### src/rtl/constants_pkg.sv
// Shared constants and types for the register file and its neighbours.
package constants_pkg;

  localparam int REGISTER_DATA_BITS = 8;
  localparam int REGFILE_NUM_REGS   = 16;

  typedef logic [REGFILE_NUM_REGS-1:0] regfile_busy_t;

endpackage

### src/rtl/regfile_read_port.sv
// One registered read port: address mux, write-first bypass, data/ready flops.
// Latency 1; rd_data holds when not enabled, rd_ready drops to 0.
module regfile_read_port #(
  parameter int DATA_BITS = 8,
  parameter int NUM_REGS  = 16,
  parameter int ADDR_BITS = 4
) (
  input  logic                               clk,
  input  logic                               reset,
  input  logic [NUM_REGS-1:0][DATA_BITS-1:0] regs_i,
  input  logic [NUM_REGS-1:0]                busy_i,
  input  logic                               wr_enable_i,
  input  logic [ADDR_BITS-1:0]               wr_addr_i,
  input  logic [DATA_BITS-1:0]               wr_data_i,
  input  logic                               rd_enable_i,
  input  logic [ADDR_BITS-1:0]               rd_addr_i,
  output logic [DATA_BITS-1:0]               rd_data_o,
  output logic                               rd_ready_o
);

  logic [DATA_BITS-1:0] data_q, data_d;
  logic                 ready_q, ready_d;
  logic                 in_range;

  assign in_range = int'(rd_addr_i) < NUM_REGS;

  always_comb begin
    data_d  = data_q;
    ready_d = 1'b0;
    if (rd_enable_i) begin
      if (!in_range) begin
        data_d  = '0;
        ready_d = 1'b1;
      end else if (wr_enable_i && (wr_addr_i == rd_addr_i)) begin
        // wr_enable_i is already qualified by the top (range, hardwired zero).
        data_d  = wr_data_i;
        ready_d = 1'b1;
      end else begin
        data_d  = regs_i[rd_addr_i];
        ready_d = !busy_i[rd_addr_i];
      end
    end
  end

  always_ff @(posedge clk) begin
    if (!reset) begin
      data_q  <= '0;
      ready_q <= 1'b0;
    end else begin
      data_q  <= data_d;
      ready_q <= ready_d;
    end
  end

  assign rd_data_o  = data_q;
  assign rd_ready_o = ready_q;

endmodule

### src/rtl/register_file_sb.sv
// NUM_REGS x DATA_BITS register file, 2 registered read ports, 1 write, busy scoreboard.
// REGFILE_ZERO_REG_EN hardwires register 0 to zero (writes dropped, never busy).
module register_file_sb
  import constants_pkg::*;
#(
  parameter int DATA_BITS = REGISTER_DATA_BITS,
  parameter int NUM_REGS  = REGFILE_NUM_REGS
) (
  input  logic                         clk,
  input  logic                         reset,
  input  logic [$clog2(NUM_REGS)-1:0]  rd0_addr,
  input  logic                         rd0_enable,
  output logic [DATA_BITS-1:0]         rd0_data,
  output logic                         rd0_ready,
  input  logic [$clog2(NUM_REGS)-1:0]  rd1_addr,
  input  logic                         rd1_enable,
  output logic [DATA_BITS-1:0]         rd1_data,
  output logic                         rd1_ready,
  input  logic [$clog2(NUM_REGS)-1:0]  wr_addr,
  input  logic                         wr_enable,
  input  logic [DATA_BITS-1:0]         wr_data,
  input  logic [$clog2(NUM_REGS)-1:0]  rsv_addr,
  input  logic                         rsv_enable,
  output logic                         rsv_ok,
  output logic [NUM_REGS-1:0]          busy_mask,
  output logic                         err_double_rsv
);

  localparam int ADDR_BITS = $clog2(NUM_REGS);

  logic [NUM_REGS-1:0][DATA_BITS-1:0] regs_q, regs_d;
  logic [NUM_REGS-1:0]                busy_q, busy_d;
  logic                               err_q, err_d;
  logic                               wr_in_range, rsv_in_range, wr_store;

  assign wr_in_range  = int'(wr_addr) < NUM_REGS;
  assign rsv_in_range = int'(rsv_addr) < NUM_REGS;

`ifdef REGFILE_ZERO_REG_EN
  assign wr_store = wr_enable && wr_in_range && (wr_addr != '0);
`else
  assign wr_store = wr_enable && wr_in_range;
`endif

  // A same-cycle writeback frees the slot, so a new producer may claim it.
  assign rsv_ok = rsv_in_range &&
                  (!busy_q[rsv_addr] || (wr_enable && (wr_addr == rsv_addr)));

  always_comb begin
    regs_d = regs_q;
    busy_d = busy_q;
    err_d  = err_q;
    if (wr_store) begin
      regs_d[wr_addr] = wr_data;
    end
    if (wr_enable && wr_in_range) begin
      busy_d[wr_addr] = 1'b0;
    end
    if (rsv_enable) begin
      if (rsv_ok) begin
        busy_d[rsv_addr] = 1'b1;
      end else begin
        err_d = 1'b1;
      end
    end
`ifdef REGFILE_ZERO_REG_EN
    busy_d[0] = 1'b0;
`endif
  end

  always_ff @(posedge clk) begin
    if (!reset) begin
      regs_q <= '0;
      busy_q <= '0;
      err_q  <= 1'b0;
    end else begin
      regs_q <= regs_d;
      busy_q <= busy_d;
      err_q  <= err_d;
    end
  end

  assign busy_mask      = busy_q;
  assign err_double_rsv = err_q;

  regfile_read_port #(
    .DATA_BITS (DATA_BITS),
    .NUM_REGS  (NUM_REGS),
    .ADDR_BITS (ADDR_BITS)
  ) u_rd0 (
    .clk         (clk),
    .reset       (reset),
    .regs_i      (regs_q),
    .busy_i      (busy_q),
    .wr_enable_i (wr_store),
    .wr_addr_i   (wr_addr),
    .wr_data_i   (wr_data),
    .rd_enable_i (rd0_enable),
    .rd_addr_i   (rd0_addr),
    .rd_data_o   (rd0_data),
    .rd_ready_o  (rd0_ready)
  );

  regfile_read_port #(
    .DATA_BITS (DATA_BITS),
    .NUM_REGS  (NUM_REGS),
    .ADDR_BITS (ADDR_BITS)
  ) u_rd1 (
    .clk         (clk),
    .reset       (reset),
    .regs_i      (regs_q),
    .busy_i      (busy_q),
    .wr_enable_i (wr_store),
    .wr_addr_i   (wr_addr),
    .wr_data_i   (wr_data),
    .rd_enable_i (rd1_enable),
    .rd_addr_i   (rd1_addr),
    .rd_data_o   (rd1_data),
    .rd_ready_o  (rd1_ready)
  );

endmodule

### config.mk
export PLATFORM = asap7
export DESIGN_NAME = register_file_sb
export DESIGN_NICKNAME = d
export VERILOG_FILES = /design/src/rtl/constants_pkg.sv /design/src/rtl/regfile_read_port.sv /design/src/rtl/register_file_sb.sv
export SDC_FILE = /design/constraint.sdc
export NUM_CORES = 1
export LEC_CHECK = 0
export CAP_MARGIN = 5
export CORE_UTILIZATION = 64
export CORNER = BC
export DETAILED_ROUTE_END_ITERATION = 12
export DONT_BUFFER_PORTS = 1
export HOLD_SLACK_MARGIN = 5.0
export PLACE_DENSITY = 0.82
export SETUP_SLACK_MARGIN = 50.0
export SYNTH_ARGS = -nofsm -noshare
export SYNTH_HDL_FRONTEND = slang
export SYNTH_SLANG_ARGS = --single-unit
### constraint.sdc
# times in ps, capacitances in fF
create_clock -name clk -period 280 [get_ports clk]
set_input_delay 56 -clock clk [delete_from_list [all_inputs] [get_ports clk]]
set_output_delay 56 -clock clk [all_outputs]
set_load 2 [all_outputs]
==> results of run 1 <==
where the power goes:
part           total [mW]  internal, mW  switching, mW
registers           0.933         0.915         0.0186
logic               0.345         0.178          0.167
clock network        1.00         0.636          0.367
total                2.28          1.73          0.552
synth_stat cells (13+ instances only):
master    number
OR3x1         34
AND2x2       139
AOI21x1       13
NAND2x1      165
DFFHQNx1     163
OA31x2        16
AOI22x1       50
AO32x1        17
OA211x2      182
BUFx2        100
AO21x1       121
INVx1         67
AND3x1        37
worst paths after layout:
| kind | depth (start not counted) | from | slack [ps] | end |
|---|---|---|---|---|
| max | 5 | busy_mask[6] | 25 | rsv_ok |
| min | 2 | rsv_addr[3] | 8 | busy_mask[14] |
| max reg2reg | 5 | regs_q[86] | 120 | u_rd1.rd_data_o[6] |
| min reg2reg | 2 | err_double_rsv | 51 | err_double_rsv |
per-stage QoR:
step	total power, mW	std cells
6_report	2.28	1231
5_1_grt	2.31	1231
4_1_cts	2.27	1223
3_5_place_dp	1.28	1167
3_3_place_gp	1.28	1167
2_1_floorplan	1.31	1158
final cells by class:
class,instances,area [um2],share of cell area
sequential,163,47.6,0.321
clock buffer,27,6.17,0.0417
tap,110,3.21,0.0217
inverter,67,3.03,0.0205
multi-input combinational,815,83.8,0.566
clock inverter,5,0.656,0.00443
timing repair buffer,44,3.59,0.0242
cells by family after synthesis:
| group | synth area share |
|---|---|
| compound gates | 0.324 |
| xor+xnor | 0.0135 |
| buf+inv | 0.0825 |
| flops | 0.332 |
| simple gates | 0.248 |
flip-flops by register name, indices dropped and copies added (netlist names):
signal            count
err_double_rsv        1
u_rd0.rd_data_o       8
u_rd1.rd_data_o       8
busy_mask            16
u_rd1.rd_ready_o      1
u_rd0.rd_ready_o      1
regs_q              128
worst max-delay path: cells and delay by family (launching register included):
kind            cells  cell delay (ps)
flops               1               42
buf+inv             1               13
simple gates        2               28
compound gates      2               52
metal layers:
metal  track usage  vias up
M7               0        -
M6               0        0
M5          0.0368        0
M4          0.0401      102
M3           0.294      948
M2           0.345     5973
M1               -     3985
repair_timing:
item | in CTS | in global routing
hold endpoints to repair | 78 | 4
resized for setup | 9 | 1
setup buffers | 9 | 1
setup endpoints to repair | 1 | 1
hold buffers | 15 | 7
pin swaps | 2 | 0
==> qor.csv, run 1 <==
stage;metric;value;unit
placement;dpl hpwl;2210;um
setup_path;slowest stage cell, crit path;DFFHQNx1;
setup_path;CP cell instances;INVx2 > OA211x2 > OA33x2 > AND3x1 > NAND2x1;
synth;Post-synth top flop;DFFHQNx1;
floorplan;die width;17.0;um
sta;Tightest Pin Transition;176;ps
synth;Synth top area share;0.332;
routing;DRC violations left;0;
floorplan;number of core rows;55;
setup_path;data required time of the critical path;224;ps
grt;first-pass GRT wire length;5260;um
clocking;Worst-path clk slew;13;ps
clocking;clock buffer count from CTS;17;
synth;main area contributors after synthesis;DFFHQNx1, OA211x2, NAND2x1, AND2x2, AO21x1;
cells_and_area;fin nets;1138;
floorplan;core area;221;um2
synth;Seq/Total Area, Yosys;0.332;
setup_path;CP Capture Type;output pin;
synth;cell taking the most area after synthesis;DFFHQNx1;
setup_path;Setup CP Type;register to output pin;
routing;WL M2;1180;um
sta;minimum clock period;255;ps
routing;DR WL M4;545;um
routing;post-route ant nets;0;
floorplan;die area;287;um2
clocking;Root Buffer Master;BUFx4;
sta;PnR worst setup slack;25.5;ps
placement;Placer Congestion;0.613;
floorplan;initial cell density of the core;0.647;
sta;hold slack;7.85;ps
cells_and_area;Syn-to-layout area delta;3.41;%
routing;drt wl/cell;2.91;um
sta;skew final;4.71;ps
clocking;TritonCTS clock tree;done;
synth;mapped cell area;143;um2
cells_and_area;commonest non-fill, non-tap cells in the layout;OA211x2, NAND2x1, DFFHQNx1;
sta;setup TNS;0;ps
placement;Port Buffers;0;
routing;initial DRC count;278;
routing;First-pass DRT Iterations;4;
synth;Synth Instances;1158;
sta;Final period util;0.909;
cells_and_area;n_diodes;0;
routing;max layer used;M5;
clocking;Worst-Skew Late Latency;64;ps
cells_and_area;Design Area, Final;148;um2
run_status;outcome;finished clean;
worst_hold_path;HP Class;primary input to register;
routing;post-DR vias/cell;8.94;
setup_path;WP data arrival;199;ps
synth;Seq cells post-synth;163;
clocking;maximum root-to-sink buffer count;2;
floorplan;height of the die;17.0;um
synth;count of cell types in the netlist;27;
clocking;number of clock sinks;163;
synth;Synth async-reset ratio;0;
routing;M3 wire len;1750;um
pwr;PwrDens;15400;nW/um2
pwr;maximum vdd drop;0.00569;V
routing;vias after detailed routing;11000;
setup_path;Startpoint Class;register;
grt;Global Route Usage Sum;0.147;
cells_and_area;most common cell after layout, fill and taps aside;OA211x2;
sta;RSZ-0062 raised after global routing;true;
grt;largest net degree at the start of global routing;165;
routing;Post-Route WL;3590;um
flow_run;max-cap viol count;0;
synth;syn nets;1188;
floorplan;# IOs;66;
sta;Max Transition Viols Final;0;
grt;number of global-route vias before repair;9498;
placement;pre-CTS WS;42.5;ps
clocking;H-tree depth;4;
cells_and_area;Fillers;1089;
sta;final count of hold timing violations;0;
pwr;LEAKAGE;100;nW
sta;worst slew margin relative to its limit;0.451;
placement;Placed Area;139;um2
cells_and_area;share of layout cells above drive strength 1;0.400;
synth;yosys warns;1;
synth;Syn Area/Cell;0.124;um2
sta;Max Freq;3.93;GHz
sta;setup violators final;0;
setup_path;crit-path max FO;4;
setup_path;critical path's largest stage delay;42;ps
grt;total grt overflow;0;
cells_and_area;utilization after layout;0.669;
No activity file was read; power rests on OpenSTA's default activity.
==> inputs of run 2 (changes only) <==
--- a/config.mk
+++ b/config.mk
@@ -6,12 +6,13 @@
 export NUM_CORES = 1
 export LEC_CHECK = 0
 export CAP_MARGIN = 5
+export CORE_MARGIN = 0.5
 export CORE_UTILIZATION = 64
 export CORNER = BC
 export DETAILED_ROUTE_END_ITERATION = 12
 export DONT_BUFFER_PORTS = 1
 export HOLD_SLACK_MARGIN = 5.0
-export PLACE_DENSITY = 0.82
+export PLACE_DENSITY = 0.84
 export SETUP_SLACK_MARGIN = 50.0
 export SYNTH_ARGS = -nofsm -noshare
 export SYNTH_HDL_FRONTEND = slang
==> run 2 against run 1 <==
  * Global-route usage grew 2.3 points
  * Total power increased by 0.61%
  * Utilization rose by 0.24 points
  * Clock power barely moved
  * Sequential power is essentially flat
  * Largest cell class unchanged
  * Highest routed layer is now M6
==> qor.csv, run 2 (synthesized netlist as in run 1, its figures left out) <==
stage;metric;value;unit
run_status;outcome;finished clean;
cells_and_area;Largest register FFs;128;
routing;post-DR vias/cell;8.99;
grt;total grt overflow;0;
floorplan;initial cell density of the core;0.647;
sta;Max Transition Viols Final;0;
setup_path;slowest stage cell, crit path;DFFHQNx1;
setup_path;Startpoint Class;register;
cells_and_area;most common cell after layout, fill and taps aside;OA211x2;
floorplan;die width;16.0;um
setup_path;CP cell instances;INVx2 > OA211x2 > OR4x1 > AND3x1 > NAND2x1;
worst_hold_path;HP Class;primary input to register;
routing;drt wl/cell;2.88;um
cells_and_area;Biggest register;regs_q;
setup_path;data required time of the critical path;224;ps
pwr;LEAKAGE;101;nW
routing;vias after detailed routing;11100;
sta;worst slew margin relative to its limit;0.602;
placement;Placer Congestion;0.617;
floorplan;number of core rows;55;
pwr;maximum vdd drop;0.00613;V
clocking;number of clock sinks;163;
sta;PnR worst setup slack;24.0;ps
cells_and_area;Syn-to-layout area delta;3.79;%
routing;DR WL M4;602;um
cells_and_area;register area;47.6;um2
sta;final count of hold timing violations;0;
setup_path;crit-path max FO;5;
routing;First-pass DRT Iterations;7;
sta;Tightest Pin Transition;127;ps
sta;setup TNS;0;ps
cells_and_area;Non-Filler Instances;1233;
cells_and_area;share of layout cells above drive strength 1;0.402;
clocking;Worst-path clk slew;16;ps
floorplan;height of the die;16.0;um
setup_path;critical path buffer and inverter count;1;
sta;skew final;4.66;ps
grt;Global Route Usage Sum;0.170;
sta;Max Freq;3.91;GHz
sta;RSZ-0062 raised after global routing;true;
placement;placed cells;1172;
grt;largest net degree at the start of global routing;165;
routing;Post-Route WL;3550;um
routing;initial DRC count;332;
setup_path;WP data arrival;200;ps
sta;hold slack;8.10;ps
cells_and_area;Fillers;1109;
routing;WL M2;1080;um
setup_path;critical path's largest stage delay;40;ps
flow_run;max-cap viol count;0;
sta;Final period util;0.914;
cells_and_area;n_diodes;0;
placement;Port Buffers;0;
routing;DRC violations left;0;
sta;minimum clock period;256;ps
routing;post-route ant nets;0;
routing;max layer used;M6;
setup_path;CP Capture Type;output pin;
cells_and_area;multi-input logic area;83.8;um2
placement;dpl hpwl;2150;um
sta;setup violators final;0;
pwr;PwrDens;15400;nW/um2
cells_and_area;fin nets;1140;
grt;first-pass GRT wire length;5210;um
floorplan;# IOs;66;
setup_path;CP top delay family;simple AND/OR/NAND/NOR gates;
clocking;H-tree depth;4;
grt;number of global-route vias before repair;9516;
clocking;clock buffer count from CTS;17;
placement;pre-CTS WS;43.4;ps
clocking;maximum root-to-sink buffer count;2;
clocking;TritonCTS clock tree;done;
floorplan;die area;255;um2
setup_path;Setup CP Type;register to output pin;
routing;M3 wire len;1740;um
clocking;Worst-Skew Late Latency;65;ps
cells_and_area;commonest non-fill, non-tap cells in the layout;OA211x2, NAND2x1, DFFHQNx1;
clocking;Root Buffer Master;BUFx4;
floorplan;core area;221;um2
## run 2: cell type report
type,instances,share of cell area
Clock buffer,25,0.0402
Clock inverter,7,0.00775
Inverter,67,0.0204
Multi-Input combinational cell,815,0.564
Sequential cell,163,0.320
Tap cell,110,0.0216
Timing Repair Buffer,46,0.0255
## run 2: worst reg2reg max path, stage delays in order, from the launching register on
cell and delay (ps):
DFFHQNx2 45, BUFx3 17, NAND2x1 7, OA211x2 27, OR3x1 23, AND4x1 16, NOR3x1 12
## run 2: worst paths after layout
kind | from | end | slack (ps) | cells after the start
worst max register to register | busy_mask[7] | u_rd0.rd_ready_o | 117 | 6
worst max-delay path | busy_mask[8] | rsv_ok | 24 | 5
worst min register to register | err_double_rsv | err_double_rsv | 52 | 2
worst min-delay path | rsv_addr[2] | busy_mask[7] | 8 | 2
## run 2: layer usage
metal	global-route usage	up-vias
M7	0	-
M6	0	0
M5	0.0476	4
M4	0.0586	125
M3	0.343	1049
M2	0.378	5918
M1	-	3989
## run 2: what timing repair did
action | CTS | global route
setup endpoints to repair | 1 | 1
hold endpoints to repair | 111 | 4
gates resized for setup | 12 | 0
hold buffers | 14 | 6
pin swaps | 1 | 0
setup buffers | 9 | 0
## run 2: stage by stage
stage	area (um2)	power (mW)	utilization
after floorplan	143	1.31	-
after global placement	139	1.28	0.628
after detailed placement	139	1.28	0.628
after CTS	148	2.28	0.669
after global routing	149	2.32	0.671
final	149	2.29	0.671
## run 2: where the power goes
group,total [mW],leakage [nW],switching [mW],internal (mW)
sequential,0.933,27.0,0.0187,0.914
combinational,0.344,67.6,0.167,0.176
clock,1.02,6.44,0.386,0.631
==> inputs of run 3 (changes only) <==
--- a/config.mk
+++ b/config.mk
@@ -6,7 +6,7 @@
 export NUM_CORES = 1
 export LEC_CHECK = 0
 export CAP_MARGIN = 5
-export CORE_MARGIN = 0.5
+export CORE_MARGIN = 1.2
 export CORE_UTILIZATION = 64
 export CORNER = BC
 export DETAILED_ROUTE_END_ITERATION = 12
==> run 3 against run 2 <==
  * Maximum frequency grew 0.73%
  * Critical path type unchanged
  * Via count grew 1.3%
  * Register-to-register slack lost 3 ps
  * Non-clock buffer count shrank 3
  * First-iteration DRC count shrank 2.1%
  * Total power shrank 4.4%
  * Worst setup slack gained 1.9 ps
  * Global-route usage shrank 3.0 points
  * Clock skew grew 4.1 ps
  * Combinational power is essentially flat
  * Clock power shrank 10%
  * Die area grew 18%
==> qor.csv, run 3 (synthesized netlist as in run 1, its figures left out) <==
stage;metric;value;unit
placement;Placed Area;139;um2
cells_and_area;Largest register FFs;128;
setup_path;end of the critical path;rsv_ok;
placement;Port Buffers;0;
sta;setup violators final;0;
setup_path;CP startpoint;busy_mask[1];
cells_and_area;Syn-to-layout area delta;3.02;%
floorplan;number of core rows;54;
setup_path;worst reg2reg endpoint;u_rd1.rd_data_o[6];
pwr;PwrDens;14900;nW/um2
placement;pre-CTS WS;39.4;ps
sta;minimum clock period;254;ps
grt;largest net degree at the start of global routing;165;
cells_and_area;fin nets;1137;
sta;worst slew margin relative to its limit;0.531;
cells_and_area;multi-input logic area;83.8;um2
worst_hold_path;HP Class;primary input to register;
routing;Post-Route WL;3580;um
setup_path;data required time of the critical path;224;ps
sta;Max Freq;3.94;GHz
sta;Final period util;0.907;
placement;dpl hpwl;2240;um
grt;number of global-route vias before repair;9385;
floorplan;initial cell density of the core;0.659;
sta;final count of hold timing violations;0;
setup_path;WP data arrival;198;ps
routing;post-DR vias/cell;9.14;
sta;RSZ-0062 raised after global routing;true;
routing;drt wl/cell;2.91;um
cells_and_area;Design Area, Final;147;um2
clocking;TritonCTS clock tree;done;
setup_path;R2R cell count;5;
sta;PnR worst setup slack;25.9;ps
cells_and_area;Fillers;1084;
grt;Global Route Usage Sum;0.139;
worst_hold_path;Min-Delay Path Depth;2;
cells_and_area;commonest non-fill, non-tap cells in the layout;OA211x2, NAND2x1, DFFHQNx1;
floorplan;core area;217;um2
clocking;Worst-path clk slew;14;ps
clocking;Root Buffer Master;BUFx4;
routing;DRC violations left;0;
floorplan;die area;301;um2
routing;vias after detailed routing;11200;
setup_path;Setup CP Type;register to output pin;
floorplan;die width;17.4;um
floorplan;height of the die;17.4;um
setup_path;CP Capture Type;output pin;
pwr;Comb power frac;0.157;
placement;Placer Congestion;0.594;
clocking;maximum root-to-sink buffer count;2;
pwr;maximum vdd drop;0.00566;V
floorplan;# IOs;66;
sta;Max Transition Viols Final;0;
cells_and_area;most common cell after layout, fill and taps aside;OA211x2;
setup_path;crit-path max FO;3;
clocking;number of clock sinks;163;
sta;Tightest Pin Transition;150;ps
flow_run;max-cap viol count;0;
clocking;Worst-Skew Late Latency;68;ps
pwr;LEAKAGE;99.7;nW
cells_and_area;n_diodes;0;
pwr;Cell Int Power;1.61;mW
routing;First-pass DRT Iterations;6;
setup_path;Startpoint Class;register;
pwr;part of the power in the clock network;0.418;
sta;setup TNS;0;ps
routing;initial DRC count;325;
grt;first-pass GRT wire length;5260;um
pwr;sequential share of power;0.425;
cells_and_area;Biggest register;regs_q;
pwr;switching pwr;588;uW
sta;skew final;8.76;ps
clocking;clock buffer count from CTS;17;
run_status;outcome;finished clean;
setup_path;r2r startpoint;regs_q[86];
setup_path;reg2reg setup slack;114;ps
pwr;Sw Share;0.268;
cells_and_area;share of layout cells above drive strength 1;0.398;
cells_and_area;register area;47.6;um2
grt;total grt overflow;0;
clocking;H-tree depth;4;
routing;post-route ant nets;0;
run 3: layer usage:
layer  GRT usage  vias to the layer above  wire (um)
M7             0                        -          0
M6             0                        0          0
M5        0.0363                        0        115
M4        0.0515                      111        590
M3         0.272                     1046       1710
M2         0.320                     6089       1160
M1             -                     3984          -
run 3: how the worst min path moves through the flow:
stage / startpoint / end / slack [ps]
after floorplan: err_double_rsv / err_double_rsv / 49
after global placement: err_double_rsv / err_double_rsv / 51
after detailed placement: err_double_rsv / err_double_rsv / 51
after CTS: wr_data[6] / regs_q[94] / 6
after global routing: rd1_addr[2] / u_rd1.rd_data_o[6] / 5
final: rd1_addr[2] / u_rd1.rd_data_o[7] / 9
run 3: cell type report:
class                   count  share of cell area
clock buffers              20              0.0317
repair buffers             43              0.0240
flip-flops and latches    163               0.323
clock inverters            12              0.0115
well taps                 108              0.0214
inverters                  67              0.0205
multi-input cells         815               0.568
run 3: power groups by stage:
stage / Sequential, mW / Clock, mW / Combinational (mW)
finish: 0.933 / 0.917 / 0.345
global route: 0.933 / 0.941 / 0.354
CTS: 0.933 / 0.915 / 0.336
detailed placement: 0.962 / 0 / 0.316
global placement: 0.962 / 0 / 0.314
floorplan: 0.959 / 0 / 0.348
run 3: stage by stage:
stage               instances  utilization  power [mW]  hold WS (ps)
floorplan                1158            -        1.31          48.8
global placement         1168        0.639        1.28          50.5
detailed placement       1168        0.639        1.28          50.8
CTS                      1225        0.678        2.18          5.71
global route             1228        0.679        2.23          5.36
finish                   1228        0.679        2.19          8.90
run 3: repair_timing:
item	in CTS	in global routing
pin swaps	1	0
resized for setup	9	0
setup buffers	9	0
setup endpoints to repair	1	1
hold buffers	16	3
hold endpoints to repair	99	5
run 3: worst max-delay path, stage by stage, from the launching register on:
cell and delay, ps:
DFFHQNx1 47, NAND2x1 8, OA211x2 25, OR4x1 27, AND3x1 16, NAND2x1 13
